<file path="config.mk">
export PLATFORM = ihp-sg13g2
export DESIGN_NAME = uart_rx_os
export DESIGN_NICKNAME = d
export VERILOG_FILES = /design/src/rtl/uart_pkg.sv /design/src/rtl/uart_fifo.sv /design/src/rtl/uart_rx_os.sv
export SDC_FILE = /design/constraint.sdc
export NUM_CORES = 1
export LEC_CHECK = 0
export ABC_AREA = 0
export BUFFER_PORTS_ARGS = -buffer_cell sg13g2_buf_2
export CORE_MARGIN = 20
export CORE_UTILIZATION = 60
export CTS_BUF_LIST = sg13g2_buf_4
export CTS_CLUSTER_SIZE = 8
export DETAILED_ROUTE_END_ITERATION = 10
export PLACE_DENSITY = 0.86
export SLEW_MARGIN = 20
export SYNTH_ARGS = -nofsm -noshare
export SYNTH_HDL_FRONTEND = slang
export SYNTH_SLANG_ARGS = --single-unit
</file>
<file path="constraint.sdc">
create_clock -name clk -period 1.67 [get_ports clk]
set_input_delay 0.167 -clock clk [delete_from_list [all_inputs] [get_ports clk]]
set_output_delay 0.167 -clock clk [all_outputs]
set_load 0.01 [all_outputs]
</file>
<file path="src/rtl/uart_pkg.sv">
// Shared definitions for the UART receive path: parity modes, receiver FSM
// encoding and the parity-check helper.
package uart_pkg;

    localparam int PAR_NONE = 0;
    localparam int PAR_EVEN = 1;
    localparam int PAR_ODD  = 2;

    typedef enum logic [2:0] {
        ST_IDLE,
        ST_START,
        ST_DATA,
        ST_PARITY,
        ST_STOP,
        ST_BREAK
    } rx_state_e;

    // data_xor is the XOR of all data bits; odd mode expects an odd total.
    function automatic logic parity_error(input logic data_xor, input logic par_bit,
                                          input int mode);
        return (data_xor ^ par_bit) != (mode == PAR_ODD);
    endfunction

endpackage

</file>
<file path="src/rtl/uart_fifo.sv">
// Synchronous first-word-fall-through FIFO; full/empty are told apart by an
// extra pointer MSB. Shared by the RX path and the planned TX path.
module uart_fifo #(
    parameter int WIDTH = 10,
    parameter int DEPTH = 4
) (
    input  logic                         clk,
    input  logic                         reset,
    input  logic                         push,
    input  logic                         pop,
    input  logic [WIDTH-1:0]             wdata,
    output logic [WIDTH-1:0]             rdata,
    output logic                         empty,
    output logic                         full,
    output logic [$clog2(DEPTH+1)-1:0]   count
);

    localparam int AW = $clog2(DEPTH);
    localparam int PW = AW + 1;
    localparam int CW = $clog2(DEPTH + 1);

    logic [WIDTH-1:0] mem [DEPTH];
    logic [PW-1:0]    wptr;
    logic [PW-1:0]    rptr;
    logic             do_push;
    logic             do_pop;

    assign do_pop  = pop && !empty;
    // A full FIFO still accepts a write when the head is popped in the same cycle.
    assign do_push = push && (!full || do_pop);

    always_ff @(posedge clk) begin
        if (reset) begin
            wptr <= '0;
            rptr <= '0;
        end else begin
            // NOTE: state registers use non-blocking assignments so every flop
            // samples pre-edge values, independent of statement order.
            if (do_push) wptr <= wptr + 1'b1;
            if (do_pop)  rptr <= rptr + 1'b1;
        end
    end

    // NOTE: the storage array has no reset; empty-masking of rdata below gives
    // the defined zero output, and skipping the reset keeps it RAM-mappable.
    always_ff @(posedge clk) begin
        if (do_push) mem[wptr[AW-1:0]] <= wdata;
    end

    assign empty = (wptr == rptr);
    assign full  = (wptr[AW] != rptr[AW]) && (wptr[AW-1:0] == rptr[AW-1:0]);
    assign count = CW'(wptr - rptr);
    assign rdata = empty ? '0 : mem[rptr[AW-1:0]];

endmodule

</file>
<file path="src/rtl/uart_rx_os.sv">
// Oversampling UART receiver: synchronizer, bit-centre sampling FSM, frame
// error capture, receive FIFO and sticky overrun flag.
module uart_rx_os
    import uart_pkg::*;
#(
    parameter int N           = 8,
    parameter int M           = 1,
    parameter int PARITY_MODE = 0,
    parameter int OS          = 16,
    parameter int FIFO_DEPTH  = 4
) (
    input  logic                              clk,
    input  logic                              reset,
    input  logic                              tick,
    input  logic                              rx,
    input  logic                              rd_en,
    input  logic                              clr_ovr,
    output logic [N-1:0]                      data_out,
    output logic                              perr_out,
    output logic                              ferr_out,
    output logic                              empty,
    output logic                              full,
    output logic [$clog2(FIFO_DEPTH+1)-1:0]   count,
    output logic                              overrun
);

    localparam int SW = $clog2(OS);
    localparam int NW = $clog2(N);
    localparam logic [SW-1:0] S_HALF = SW'(OS / 2 - 1);
    localparam logic [SW-1:0] S_LAST = SW'(OS - 1);
    localparam logic [NW-1:0] N_LAST = NW'(N - 1);
    localparam logic [NW-1:0] M_LAST = NW'(M - 1);

    rx_state_e     state_q, state_d;
    logic [SW-1:0] s_q, s_d;
    logic [NW-1:0] n_q, n_d;
    logic [N-1:0]  sh_q, sh_d;
    logic          perr_q, perr_d;
    logic          ferr_q, ferr_d;
    logic          sync1, rxs;
    logic          stop_ferr;
    logic          push;
    logic [N+1:0]  fifo_rdata;

    // Synchronizer flops reset to the idle line level so reset never looks like a start bit.
    always_ff @(posedge clk) begin
        if (reset) begin
            sync1 <= 1'b1;
            rxs   <= 1'b1;
        end else begin
            sync1 <= rx;
            rxs   <= sync1;
        end
    end

    always_ff @(posedge clk) begin
        if (reset) begin
            state_q <= ST_IDLE;
            s_q     <= '0;
            n_q     <= '0;
            sh_q    <= '0;
            perr_q  <= 1'b0;
            ferr_q  <= 1'b0;
        end else begin
            state_q <= state_d;
            s_q     <= s_d;
            n_q     <= n_d;
            sh_q    <= sh_d;
            perr_q  <= perr_d;
            ferr_q  <= ferr_d;
        end
    end

    // The pushed ferr must include the stop sample taken on this very tick.
    assign stop_ferr = ferr_q | ~rxs;

    always_comb begin
        // NOTE: every always_comb output gets a default first, so no path can
        // leave a signal unassigned and infer a latch.
        state_d = state_q;
        s_d     = s_q;
        n_d     = n_q;
        sh_d    = sh_q;
        perr_d  = perr_q;
        ferr_d  = ferr_q;
        push    = 1'b0;

        case (state_q)
            ST_IDLE: begin
                if (!rxs) begin
                    state_d = ST_START;
                    s_d     = '0;
                end
            end
            ST_START: begin
                if (tick) begin
                    if (s_q == S_HALF) begin
                        if (!rxs) begin
                            state_d = ST_DATA;
                            s_d     = '0;
                            n_d     = '0;
                            perr_d  = 1'b0;
                            ferr_d  = 1'b0;
                        end else begin
                            state_d = ST_IDLE;
                        end
                    end else begin
                        s_d = s_q + 1'b1;
                    end
                end
            end
            ST_DATA: begin
                if (tick) begin
                    if (s_q == S_LAST) begin
                        s_d  = '0;
                        sh_d = {rxs, sh_q[N-1:1]};
                        if (n_q == N_LAST) begin
                            state_d = (PARITY_MODE != PAR_NONE) ? ST_PARITY : ST_STOP;
                            n_d     = '0;
                        end else begin
                            n_d = n_q + 1'b1;
                        end
                    end else begin
                        s_d = s_q + 1'b1;
                    end
                end
            end
            ST_PARITY: begin
                if (tick) begin
                    if (s_q == S_LAST) begin
                        s_d     = '0;
                        perr_d  = parity_error(^sh_q, rxs, PARITY_MODE);
                        state_d = ST_STOP;
                        n_d     = '0;
                    end else begin
                        s_d = s_q + 1'b1;
                    end
                end
            end
            ST_STOP: begin
                if (tick) begin
                    if (s_q == S_LAST) begin
                        s_d    = '0;
                        ferr_d = stop_ferr;
                        if (n_q == M_LAST) begin
                            push    = 1'b1;
                            state_d = stop_ferr ? ST_BREAK : ST_IDLE;
                        end else begin
                            n_d = n_q + 1'b1;
                        end
                    end else begin
                        s_d = s_q + 1'b1;
                    end
                end
            end
            ST_BREAK: begin
                if (rxs) state_d = ST_IDLE;
            end
            default: state_d = ST_IDLE;
        endcase
    end

    // A simultaneous set and clear leaves the flag set.
    always_ff @(posedge clk) begin
        if (reset) begin
            overrun <= 1'b0;
        end else if (push && full && !rd_en) begin
            overrun <= 1'b1;
        end else if (clr_ovr) begin
            overrun <= 1'b0;
        end
    end

    uart_fifo #(
        .WIDTH (N + 2),
        .DEPTH (FIFO_DEPTH)
    ) u_fifo (
        .clk   (clk),
        .reset (reset),
        .push  (push),
        .pop   (rd_en),
        .wdata ({stop_ferr, perr_q, sh_q}),
        .rdata (fifo_rdata),
        .empty (empty),
        .full  (full),
        .count (count)
    );

    assign ferr_out = fifo_rdata[N+1];
    assign perr_out = fifo_rdata[N];
    assign data_out = fifo_rdata[N-1:0];

endmodule

</file>
# Word-level counts from Yosys, hierarchy flattened
# Memories as Yosys holds them, arrays and structs flattened. A register that Yosys moved wholly into a read port is not among the register bits.
# Index checks and enable logic that the tools add are counted.
# W data, S select, Z words.
op_classes:
  addsub: 5
  n_mul: 0
  n_div: 0
  n_lt_le_gt_ge: 0
  eq_ne: 26
  n_shift: 0
  muxes: 53
  n_bitwise: 3
  reduce_logical: 24
op_table:
  columns: ["op", "count"]
  rows:
  - ["$mux W3", 24]
  - ["$ne A2 B2 Y1 const B", 14]
  - ["$mux W4", 5]
  - ["$pmux W3 S6", 1]
  - ["$mux W1", 15]
  - ["$pmux W3 S4", 1]
  - ["$pmux W4 S3", 1]
  - ["$reduce_and A12 Y1", 1]
  - ["$reduce_and A6 Y1", 2]
  - ["$reduce_and A11 Y1", 1]
  - ["$mux W10", 1]
  - ["$add A3 B1 Y3 const B", 3]
  - ["$eq A3 B3 Y1 const B", 3]
  - ["$reduce_xor A8 Y1", 1]
  - ["$eq A3 B2 Y1 const B", 2]
  - ["$logic_not A3 Y1", 2]
  - ["$mux W2", 3]
  - ["$reduce_and A3 Y1", 2]
  - ["$reduce_bool A2 Y1", 3]
  - ["$logic_and A1 B1 Y1", 5]
  - ["$add A4 B1 Y4 const B", 1]
  - ["$eq A4 B3 Y1 const B", 1]
  - ["$eq A4 B4 Y1 const B", 1]
  - ["$pmux W1 S2", 2]
  - ["14 further kinds", 16]
totals:
  ff_bits: 29
  latchBits: 0
  ramBits: 40
  rom_bits: 0
  elab_cells: 123
  n_memories: 1
memory_table:
  columns: ["name", "words", "word_bits", "read_ports", "rd_clocked_by_memory_dff", "wr", "line", "source"]
  rows:
  - ["u_fifo.mem", 4, 10, 1, 1, 1, "uart_fifo.sv:22", "logic [WIDTH-1:0] mem [DEPTH];"]

# Logic depth before layout (Yosys ltp)
# Gate-level depths: netlist (run 1).
depth:
  ltp_word: 8
  ltp_mapped: 8
  depth_no_buf: 5

# Modules after synthesis
# Synthesis (run 1) repeated with hierarchy kept, for this count alone.
unflattened:
  hier_cells: 355
  hier_area_um2: 6932.7
by_module_without_submodules:
  columns: ["mod", "n_inst", "cells_each", "area_per_inst_um2"]
  rows:
  - ["uart_fifo", 1, 164, 4169.5]
  - ["uart_rx_os", 1, 191, 2763.3]

# Worst setup path after synthesis (run 1)
# Ideal clock, no wire load.
synth_path:
  path_type: "reg-to-reg"
  startpoint: "register s_q[0]"
  endpoint: "register u_fifo.wptr[2]"
  setup_ns: 0.118
  t_arrival_ns: 1.128
  required_ns: 1.552
  setup_slack_ns: 0.423
  stages_incl_launch_ff: 8
  n_path_buf: 2
  synth_period_minus_slack_ns: 1.247
  cell_sequence: "dfrbpq_1 nand4_1 nor2_2 and3_1 buf_4 nand3_1 buf_4 mux2_1"
synth_via:
  elab_chain_len: 5
synth_rtl:
  columns: ["element", "line", "source"]
  rows:
  - ["start, declared", "uart_rx_os.sv:35", "logic [SW-1:0] s_q, s_d;"]
  - ["start signal, assigned", "uart_rx_os.sv:59", "s_q <= '0;"]
  - ["start signal, assigned", "uart_rx_os.sv:66", "s_q <= s_d;"]
  - ["$eq A4 B4 Y1", "uart_rx_os.sv:142", "if (s_q == S_LAST) begin"]
  - ["$mux W1", "uart_rx_os.sv:142", null]
  - ["$mux W1", "uart_rx_os.sv:141", "if (tick) begin"]
  - ["$mux W1", "uart_rx_os.sv:88", "case (state_q)"]
  - ["$logic_and A1 B1 Y1", "uart_fifo.sv:30", "assign do_push = push && (!full || do_pop);"]
  - ["end signal, assigned", "uart_fifo.sv:39", "if (do_push) wptr <= wptr + 1'b1;"]
  - ["end, declared", "uart_fifo.sv:23", "logic [PW-1:0] wptr;"]
# Every way passes these cells.
# A chain may end at the register's enable or synchronous reset.

# Final worst setup path (run 1)
layout_path:
  startpoint: "register s_q[0]"
  endpoint: "register state_q[2]"
layout_via:
  elab_chain_len: 3
  elab_cells_between_ends: 7
  classes_between: "6 x eq/ne; 1 x reduce/logical"
layout_rtl:
  columns: ["element", "line", "source"]
  rows:
  - ["$eq A4 B4 Y1 / $eq A4 B3 Y1 (equally long branches)", null, null]
  - ["$ne A2 B2 Y1 (no line)", null, null]
  - ["$reduce_and A12 Y1 (no line) (*)", null, null]
  - ["end signal, assigned", "uart_rx_os.sv:65", "state_q <= state_d;"]
  - ["end, declared", "uart_rx_os.sv:34", "rx_state_e state_q, state_d;"]
# Every way passes the cells marked *; elsewhere a longest branch is shown, timed or not.

==> results of run 1 <==
cell type report:
cell class / instances / area (um^2)
Clock buffer: 17 / 247
Clock inverter: 9 / 49.0
Fill cell: 466 / 3030
Inverter: 15 / 81.6
Multi-Input combinational cell: 234 / 2950
Sequential cell: 71 / 3480
Tie cell: 71 / 515
Timing Repair Buffer: 48 / 426
kinds of logic (layout without fill, tap and decap cells):
group	count (synthesis)	count (layout)	synth area share
simple gates	118	118	0.160
other cells	1	71	0.00108
mux	51	51	0.168
flops	71	71	0.518
xor+xnor	18	18	0.0389
compound gates	47	47	0.0730
buf+inv	34	89	0.0408
sequential cells by signal (all words and copies together) (netlist names), named ones only:
name,count
ferr_q,1
n_q,3
overrun,1
perr_q,1
rxs,1
s_q,4
sh_q,8
state_q,3
sync1,1
u_fifo.mem,40
u_fifo.rptr,3
u_fifo.wptr,3
what timing repair did:
item | CTS | global route
pin swaps | 1 | 0
setup endpoints to repair | 6 | 8
resized for setup | 0 | 1
setup buffers | 2 | 0
power breakdown:
part | switching [W] | total (W) | internal, W
Clock | 0.000389 | 0.000775 | 0.000386
Combinational | 0.000119 | 0.000185 | 0.0000654
Sequential | 0.0000132 | 0.00232 | 0.00231
worst max path at each step:
| stage | end | slack (ns) |
|---|---|---|
| 4_1_cts | u_fifo.mem[2][8] | 0.11 |
| 6_report | state_q[2] | 0.12 |
| 5_1_grt | u_fifo.mem[1][5] | 0.04 |
| 3_3_place_gp | u_fifo.mem[2][8] | 0.17 |
| 3_5_place_dp | u_fifo.mem[2][8] | 0.14 |
| 2_1_floorplan | u_fifo.wptr[2] | 0.42 |
synth_stat cells (all sizes together) (4+ instances only):
cell    number  area (um^2)
xnor2       12          174
nand2       26          189
and3         4         50.8
xor2         6         87.1
a221oi       6         87.1
dfrbpq      71         3480
nand4       11          120
inv         15         81.6
o21ai        8         72.6
and2        11         99.8
or2          5         45.4
a21oi       24          218
nand3       11         99.8
nor2        16          120
nor3        13          125
a21o         8          102
nand2b       9         87.1
buf         19          192
mux4        10          381
mux2        41          744
layer usage:
metal	share of wire	GRT usage	vias up
Metal1	-	-	1438
Metal2	0.54	0.185	1202
Metal3	0.42	0.104	70
Metal5	0	0	-
Metal4	0.041	0	0
worst max-delay path: stages, from the launching register on:
cell and delay, ns:
dfrbpq_1 0.25, nand4_1 0.18, buf_1 0.13, or2_1 0.11, a221oi_1 0.36, nand3_1 0.16
a221oi_1 0.20
through the flow:
stage	setup slack, ns	instance area [um^2]	hold WS, ns	util
final	0.121	7750	0.0322	0.719
after global routing	0.0366	7750	0.0197	0.719
after CTS	0.113	7750	0.0241	0.719
after detailed placement	0.138	7430	0.284	0.689
after global placement	0.172	7430	0.269	0.689
after floorplan	0.423	7220	0.262	-
==> summary.md, run 1 <==
| Metric | Value |
|---|---|
| Synth Warn # | 1 |
| Clock root buffer | buf_4 |
| PwrDens | 424 nW/um^2 |
| Hold_sp | reset |
| Hold depth | 2 |
| Cell variety after synth | 33 |
| Detail Route Metal4 WL | 428 um |
| Number of max-fanout violations in the final report | 1 |
| Clk slew on worst S/H paths | 0.04 ns |
| Most frequent cells in the layout | dfrbpq_1, tiehi, mux2_1 |
| FF-to-FF path depth | 6 |
| GRT Residual Overflow | 0 |
| Peak supply drop | 0.00417 V |
| First-pass GRT wire length | 17.0 mm |
| Wire length per cell | 22.5 um |
| Vias in the first global route | 2760 |
| Failing checks | max-fanout violations |
| Via count | 2710 |
| Via density | 5.83 |
| Status | finished with violations |
| Die height | 146 um |
| DR DRC count | 0 |
| Initial Utilization | 0.623 |
| Final hold vios | 0 |
| First DRT Iteration DRCs | 162 |
| CTS tree | done |
| Crit path from | s_q[0] |
| Worst-skew pair later-pin latency | 0.28 ns |
| Hold Crit Class | in -> reg |
| Core area | 10800 um^2 |
| Worst slew margin | 0.800 |
| Leakage | 230 nW |
| R2r endpoint | state_q[2] |
| Slew Limit Fails | 0 |
| WL Metal3 | 4.36 mm |
| CTS buffer count | 17 |
| Total power | 0.00328 W |
| Syn avg cell area | 19.7 um^2 |
| Critical Path End Type | flop |
| Synth Register Bits | 71 |
| Largest net degree at the start of global routing | 17 |
| Tcrit/Tclk final | 0.927 |
| Worst r2r src | s_q[0] |
| WL Metal2 | 5.66 mm |
| Hold Path End | s_q[2] |
| Register area share after synthesis | 0.518 |
| R2R Setup Slk | 0.12 ns |
| H-tree depth | 4 |
| Fraction of layout cells with a size suffix above 1 | 0.105 |
| F_max | 0.646 GHz |
| Global placement routability congestion | 0.484 |
| # rows | 27 |
| Post-detail-place hpwl | 7.87 mm |
| Die Wd | 146 um |
| Ys flop type | dfrbpq_1 |
| CP required | 1.80 ns |
| Clock skew | 0.00537 ns |
| CP Launch Type | flop |
| Max clock buf depth | 2 |
| Clk sinks | 71 |
| Max Cap Violations | 0 |
| Port bufs | 21 |
| Number of diodes | 0 |
| Die area | 21200 um^2 |
| Worst-margin pin slew | 0.501 ns |
| CTS Hold Buffers Added | 0 |
| CP max FO | 8 |
| Gate Count Post-Synth | 340 |
| Setup TNS | 0 ns |
| N_taps | 0 |
| Routed WL | 10.4 mm |
| Post-Syn Area | 6710 um^2 |
| Crit Path Category | reg -> reg |
| WP data arrival | 1.68 ns |
| RSZ-0062 raised after global routing | false |
| Area growth syn-to-layout | 15.5% |
| Post-route ant nets | 0 |
| I/O pin cnt | 22 |
| Nets | 464 |
| Final setup fails | 0 |
| Drt first pass iters | 4 |
| GRT Overall Usage | 0.0697 |
| Min cycle time layout | 1.55 ns |
| Final Instance Count excl. Fillers | 465 |
| Placed Cells | 437 |
| Antenna violations before repair | 0 |
(Power assumes the default switching activity.)
==> run 2: changes to the inputs <==
--- a/config.mk
+++ b/config.mk
@@ -5,14 +5,14 @@
 export SDC_FILE = /design/constraint.sdc
 export NUM_CORES = 1
 export LEC_CHECK = 0
-export ABC_AREA = 0
+export ABC_AREA = 1
 export BUFFER_PORTS_ARGS = -buffer_cell sg13g2_buf_2
 export CORE_MARGIN = 20
-export CORE_UTILIZATION = 60
+export CORE_UTILIZATION = 56
 export CTS_BUF_LIST = sg13g2_buf_4
 export CTS_CLUSTER_SIZE = 8
 export DETAILED_ROUTE_END_ITERATION = 10
-export PLACE_DENSITY = 0.86
+export PLACE_DENSITY = 0.85
 export SLEW_MARGIN = 20
 export SYNTH_ARGS = -nofsm -noshare
 export SYNTH_HDL_FRONTEND = slang
==> constraint.sdc (replaced) <==
create_clock -name clk -period 1.3 [get_ports clk]
set_input_delay 0.13 -clock clk [delete_from_list [all_inputs] [get_ports clk]]
set_output_delay 0.13 -clock clk [all_outputs]
set_load 0.01 [all_outputs]
==> summary.md, run 2 <==
| Metric | Value |
|---|---|
| Status | finished with violations |
| Failing checks | max-fanout violations, negative setup slack |
| Most common cell in the netlist | nand2_1 |
| Final setup fails | 13 (+13) |
| Clock power share | 0.218 (-0.018) |
| CTS buffer count | 17 (unchanged) |
| Largest family of logic cells by synthesized area | simple AND/OR/NAND/NOR gates |
| FF-to-FF path depth | 9 (+3) |
| Switching pwr | 0.000978 W (+88%) |
| DR DRC count | 0 (unchanged) |
| Syn avg cell area | 15.1 um^2 (-24%) |
| Post-Syn Area | 6820 um^2 (+1.6%) |
| Number of diodes | 0 (unchanged) |
| Clk sinks | 71 (unchanged) |
| Clock root buffer | buf_4 |
| GRT Overall Usage | 0.0741 (+0.00439) |
| Commonest non-fill, non-tap cell in the layout | nand2_1 |
| Setup ws final | -0.0790 ns (-0.200 ns) |
| Register area share after synthesis | 0.510 (-0.00838) |
| Leakage | 246 nW (+7.2%) |
| GRT Residual Overflow | 0 (unchanged) |
| Hold Path End | s_q[2] |
| Global placement routability congestion | 0.466 (-3.8%) |
| Fraction of layout cells with a size suffix above 1 | 0.176 (+0.0705) |
| Most frequent cells in the layout | nand2_1, tiehi, dfrbpq_1 |
| Die Wd | 150 um (+3.2%) |
| Hold Crit Class | in -> reg |
| # rows | 28 (+3.7%) |
| Area growth syn-to-layout | 25.2% |
| Largest register FFs | 40 (unchanged) |
| First DRT Iteration DRCs | 317 (+96%) |
| Worst-margin pin slew | 0.204 ns (-0.297 ns) |
| Routed WL | 13.8 mm (+32%) |
| Seq pwr share | 0.650 (-0.058) |
| Synth Register Bits | 71 (unchanged) |
| First-pass GRT wire length | 19.3 mm (+13%) |
| R2R Setup Slk | -0.08 ns (-0.20 ns) |
| Synth top area cells | dfrbpq_1, nand2_1, o21ai_1 |
| Antenna violations before repair | 0 (unchanged) |
| Via count | 3681 (+36%) |
| Drt first pass iters | 5 (+1) |
| Die area | 22600 um^2 (+6.4%) |
| Final hold vios | 0 (unchanged) |
| Post-route ant nets | 0 (unchanged) |
| Min cycle time layout | 1.38 ns (-0.170 ns) |
| Worst slew margin | 0.919 (+0.119) |
| Sw frac | 0.206 (+0.0471) |
| I/O pin cnt | 22 (unchanged) |
| CP Launch Type | flop |
| Worst-skew pair later-pin latency | 0.29 ns (about the same) |
| Comb pwr share | 0.132 (+0.076) |
| Slew Limit Fails | 0 (unchanged) |
| Via density | 5.83 (about the same) |
| Port bufs | 21 (unchanged) |
| Max Cap Violations | 0 (unchanged) |
| Wire length per cell | 21.8 um (-2.8%) |
| Compound-gate portion of the synthesized area | 0.143 (+0.0695) |
| Final Instance Area | 8540 um^2 (+10%) |
| Hold depth | 2 (unchanged) |
| WP data arrival | 1.51 ns (-0.17 ns) |
| Simple-gate share of the synthesized area | 0.220 (+0.0594) |
| Setup TNS | -0.304 ns (-0.304 ns) |
| PwrDens | 556 nW/um^2 (+31%) |
| Power Internal | 0.00377 W (+37%) |
| Largest net degree at the start of global routing | 17 (unchanged) |
| Synth Warn # | 1 (unchanged) |
| Gate Count Post-Synth | 453 (+33%) |
| Vias in the first global route | 3293 (+19%) |
| Initial Utilization | 0.586 (-0.0363) |
| CTS tree | done |
| Hold_sp | reset |
| Clock skew | 0.0129 ns (+0.00757 ns) |
| Number of max-fanout violations in the final report | 1 (unchanged) |
| CP required | 1.43 ns (-0.37 ns) |
| Placed inst area | 7650 um^2 (+2.9%) |
| Synth top area share | 0.510 (-0.00838) |
| F_max | 0.725 GHz (+12%) |
| Post-detail-place hpwl | 9.17 mm (+16%) |
| Critical Path End Type | flop |
| Max clock buf depth | 2 (unchanged) |
| Die height | 150 um (+3.2%) |
| RSZ-0062 raised after global routing | true |
| N_taps | 0 (unchanged) |
| Crit Path Category | reg -> reg |
| Core area | 11600 um^2 (+7.9%) |
| Worst r2r src | u_fifo.rptr[2] |
| Clk slew on worst S/H paths | 0.04 ns (about the same) |
| H-tree depth | 4 (unchanged) |
| CP max FO | 3 (-5) |
| Nets | 630 (+36%) |
| Peak supply drop | 0.00923 V (+120%) |
| Tcrit/Tclk final | 1.06 (+0.133) |
| Commonest cells post-synth | nand2_1, dfrbpq_1, o21ai_1 |
| Cell variety after synth | 28 (-15%) |
| Multiplexer area fraction after synthesis | 0.0266 (-0.141) |
| Ys flop type | dfrbpq_1 |
| XOR/XNOR Fraction of Synth Area | 0.0192 (-0.0198) |
| Cell taking the most area after synthesis | dfrbpq_1 |
==> run 2: cell types whose count changed in the layout (fill, tap and decap cells not counted), moves of 17 or more <==
cell and delta:
nand2_1 +51, o21ai_1 +49, buf_1 +33, inv_1 +31, mux2_1 -31, nor2_1 +17
==> run 2: stage by stage <==
step	hold slack [ns]	cells	setup WS (ns)	util	total power (W)
after floorplan	0.189	523	0.0898	-	0.00354
final	0.0331	631	-0.0790	0.734	0.00475
after detailed placement	0.258	569	-0.0124	0.657	0.00364
after CTS	0.0000903	600	0.00491	0.689	0.00464
after global placement	0.255	569	0.0600	0.657	0.00363
after global routing	0.0213	631	-0.150	0.734	0.00492
==> run 2: worst max path at each step <==
stage | startpoint | end | slack [ns] | cells after the start
2_1_floorplan | u_fifo.wptr[0] | u_fifo.mem[3][9] | 0.09 | 10
3_3_place_gp | state_q[0] | n_q[2] | 0.06 | 8
3_5_place_dp | s_q[0] | u_fifo.mem[0][3] | -0.01 | 8
4_1_cts | state_q[1] | u_fifo.mem[2][4] | 0.005 | 9
5_1_grt | u_fifo.rptr[2] | flop | -0.15 | 9
6_report | u_fifo.rptr[2] | flop | -0.08 | 9
==> run 2: per-layer routing <==
layer,routed length (um),global-route usage
Metal2,7610,0.197
Metal3,5250,0.109
Metal4,927,0
Metal5,0,0
==> run 2: area by class of cell <==
| cell class | instances | area [um^2] |
|---|---|---|
| clock buffers | 17 | 247 |
| flip-flops and latches | 71 | 3500 |
| multi-input cells | 310 | 2870 |
| tie cells | 71 | 515 |
| repair buffers | 101 | 1060 |
| fillers | 500 | 3090 |
| clock inverters | 9 | 49.0 |
| inverters | 52 | 308 |
==> run 2: cell families after synthesis <==
logic type	after synthesis
AND/OR/NAND/NOR	186
buffers and inverters	71
other	1
AO/OA/AOI/OAI	105
multiplexers	10
XOR/XNOR	9
flip-flops	71
==> run 2: power groups by stage <==
stage	Clock, W	Combinational (W)	Sequential (W)
after CTS	0.00103	0.000538	0.00307
after global placement	0	0.000520	0.00311
after detailed placement	0	0.000528	0.00311
final	0.00104	0.000629	0.00309
after global routing	0.00113	0.000701	0.00309
after floorplan	0	0.000445	0.00310
==> run 2: timing repair <==
action,4_1_cts,5_1_grt
hold endpoints to repair,0,1
setup buffers,6,31
hold buffers,0,1
setup endpoints to repair,26,69
pin swaps,6,27
resized for setup,13,56
==> run 2: critical path: stages, from the launching register on <==
cell	delay (ns)
dfrbpq_1	0.22
xnor2_1	0.16
inv_1	0.09
nor2_2	0.08
buf_1	0.08
nor2_1	0.14
inv_1	0.12
nor2_1	0.16
nor2_1	0.06
nor3_1	0.12
==> run 3: changes to the inputs <==
--- a/config.mk
+++ b/config.mk
@@ -5,8 +5,7 @@
 export SDC_FILE = /design/constraint.sdc
 export NUM_CORES = 1
 export LEC_CHECK = 0
-export ABC_AREA = 1
-export BUFFER_PORTS_ARGS = -buffer_cell sg13g2_buf_2
+export BUFFER_PORTS_ARGS = -buffer_cell sg13g2_buf_4
 export CORE_MARGIN = 20
 export CORE_UTILIZATION = 56
 export CTS_BUF_LIST = sg13g2_buf_4
==> summary.md, run 3 (synthesis results as in run 1) <==
| Metric | Value |
|---|---|
| Status | finished with violations |
| Failing checks | max-fanout violations |
| Vias in the first global route | 2848 (-14%) |
| Comb pwr share | 0.066 (-0.066) |
| Max clock buf depth | 2 (unchanged) |
| # rows | 28 (unchanged) |
| Area growth syn-to-layout | 23.4% |
| GRT Overall Usage | 0.0725 (-0.00162) |
| Wire length per cell | 22.4 um (+2.3%) |
| WL Metal3 | 4.36 mm (-17%) |
| Drt first pass iters | 4 (-1) |
| Core area | 11500 um^2 (-0.87%) |
| Clk sinks | 71 (unchanged) |
| CP required | 1.44 ns (about the same) |
| Nets | 508 (-19%) |
| First DRT Iteration DRCs | 197 (-38%) |
| Fraction of layout cells with a size suffix above 1 | 0.141 (-0.0345) |
| Clk slew on worst S/H paths | 0.04 ns (about the same) |
| RSZ-0062 raised after global routing | true |
| CTS tree | done |
| Number of diodes | 0 (unchanged) |
| Tcrit/Tclk final | 0.997 (-0.0642) |
| Hold Crit Class | in -> reg |
| Post-route ant nets | 0 (unchanged) |
| Worst-skew pair later-pin latency | 0.29 ns (about the same) |
| Worst slew margin | 0.878 (-0.0408) |
| Seq pwr share | 0.700 (+0.050) |
| First-pass GRT wire length | 17.9 mm (-7.2%) |
| CTS buffer count | 17 (unchanged) |
| Clock power share | 0.234 (+0.016) |
| Min cycle time layout | 1.30 ns (-0.0835 ns) |
| Global placement routability congestion | 0.473 (+1.5%) |
| Post-detail-place hpwl | 8.52 mm (-7.0%) |
| H-tree depth | 4 (unchanged) |
| WP data arrival | 1.44 ns (-0.07 ns) |
| CP max FO | 2 (-1) |
| Largest net degree at the start of global routing | 17 (unchanged) |
| Largest register FFs | 40 (unchanged) |
| Fill cells | 493 (-1.4%) |
| Initial Utilization | 0.582 (-0.00443) |
| Antenna violations before repair | 0 (unchanged) |
| N_taps | 0 (unchanged) |
| Max Cap Violations | 0 (unchanged) |
| Clock skew | 0.00987 ns (-0.00307 ns) |
| Final Instance Count excl. Fillers | 509 (-19%) |
| Die height | 149 um (-0.60%) |
| WL Metal2 | 6.41 mm (-16%) |
| Port bufs | 21 (unchanged) |
| GRT Residual Overflow | 0 (unchanged) |
| Highest Signal Layer | Metal4 |
| Crit Path Category | reg -> reg |
| Detail Route Metal4 WL | 609 um (-34%) |
| Number of max-fanout violations in the final report | 1 (unchanged) |
| F_max | 0.772 GHz (+6.4%) |
| Clock root buffer | buf_4 |
| DP Worst Slack | -0.00558 ns (+0.00683 ns) |
| Final setup fails | 0 (-13) |
| I/O pin cnt | 22 (unchanged) |
| PwrDens | 513 nW/um^2 (-7.7%) |
| Via density | 5.79 (-0.68%) |
| Leakage | 256 nW (+3.7%) |
| Die area | 22300 um^2 (-1.2%) |
| Commonest non-fill, non-tap cell in the layout | tiehi |
| Switching pwr | 0.000686 W (-30%) |
| DR DRC count | 0 (unchanged) |
| Slew Limit Fails | 0 (unchanged) |
| Final hold vios | 0 (unchanged) |
| Via count | 2949 (-20%) |
| Power Internal | 0.00357 W (-5.5%) |
| Most frequent cells in the layout | tiehi, dfrbpq_1, buf_1 |
| Critical Path End Type | flop |
| Sw frac | 0.161 (-0.0445) |
| Placed Cells | 465 (-18%) |
| Total power | 0.00425 W (-11%) |
| Die Wd | 149 um (-0.60%) |
| Routed WL | 11.4 mm (-17%) |
| Fin util | 0.718 (-0.0163) |
| CTS Hold Buffers Added | 0 (unchanged) |
| Worst-margin pin slew | 0.306 ns (+0.102 ns) |
| Setup ws final | 0.00447 ns (+0.0835 ns) |
| Peak supply drop | 0.00900 V (-2.5%) |
| CP Launch Type | flop |
==> run 3: critical path, stage by stage, from the launching register on <==
cell and delay, ns:
dfrbpq_1 0.19, nand4_1 0.18, buf_2 0.13, or2_1 0.11
a221oi_1 0.20, buf_1 0.13, nand3_1 0.08, a221oi_1 0.14
==> run 3: layout make-up <==
class                   instances  area, um^2  share of cell area
inverters                      15        81.6             0.00986
repair buffers                 92         936               0.113
clock inverters                 9        49.0             0.00592
clock buffers                  17         247              0.0298
tie cells                      71         515              0.0622
multi-input cells             234        2970               0.359
flip-flops and latches         71        3480               0.420
==> run 3: per-layer routing <==
layer	GRT usage	vias to the layer above
Metal1	-	1532
Metal2	0.200	1307
Metal4	0.00147	0
Metal3	0.101	110
Metal5	0	-
==> run 3: power groups by stage <==
stage,clock network (W),registers [W],logic (W)
2_1_floorplan,0,0.00301,0.000174
3_3_place_gp,0,0.00301,0.000240
3_5_place_dp,0,0.00301,0.000252
4_1_cts,0.00102,0.00297,0.000256
5_1_grt,0.00110,0.00297,0.000308
6_report,0.000996,0.00298,0.000281
==> run 3: worst paths after layout <==
check / start / endpoint / slack (ns) / cells past startpoint
max: s_q[2] / state_q[2] / 0.004 / 7
min: rx / sync1 / 0.03 / 2
max reg2reg: s_q[2] / state_q[2] / 0.004 / 7
min reg2reg: sync1 / rxs / 0.29 / 1
==> run 3: timing repair <==
item,CTS,global route
setup endpoints to repair,19,70
resized for setup,9,23
setup buffers,10,11
pin swaps,4,15
cloned,0,0
==> run 3: per-stage QoR <==
stage,setup TNS (ns),instance area (um^2),hold slack (ns)
after floorplan,0,7220,0.235
after global placement,0,7740,0.277
after detailed placement,-0.00558,7740,0.279
after CTS,0,8140,0.0133
after global routing,-0.843,8280,0.00925
final,0,8280,0.0259
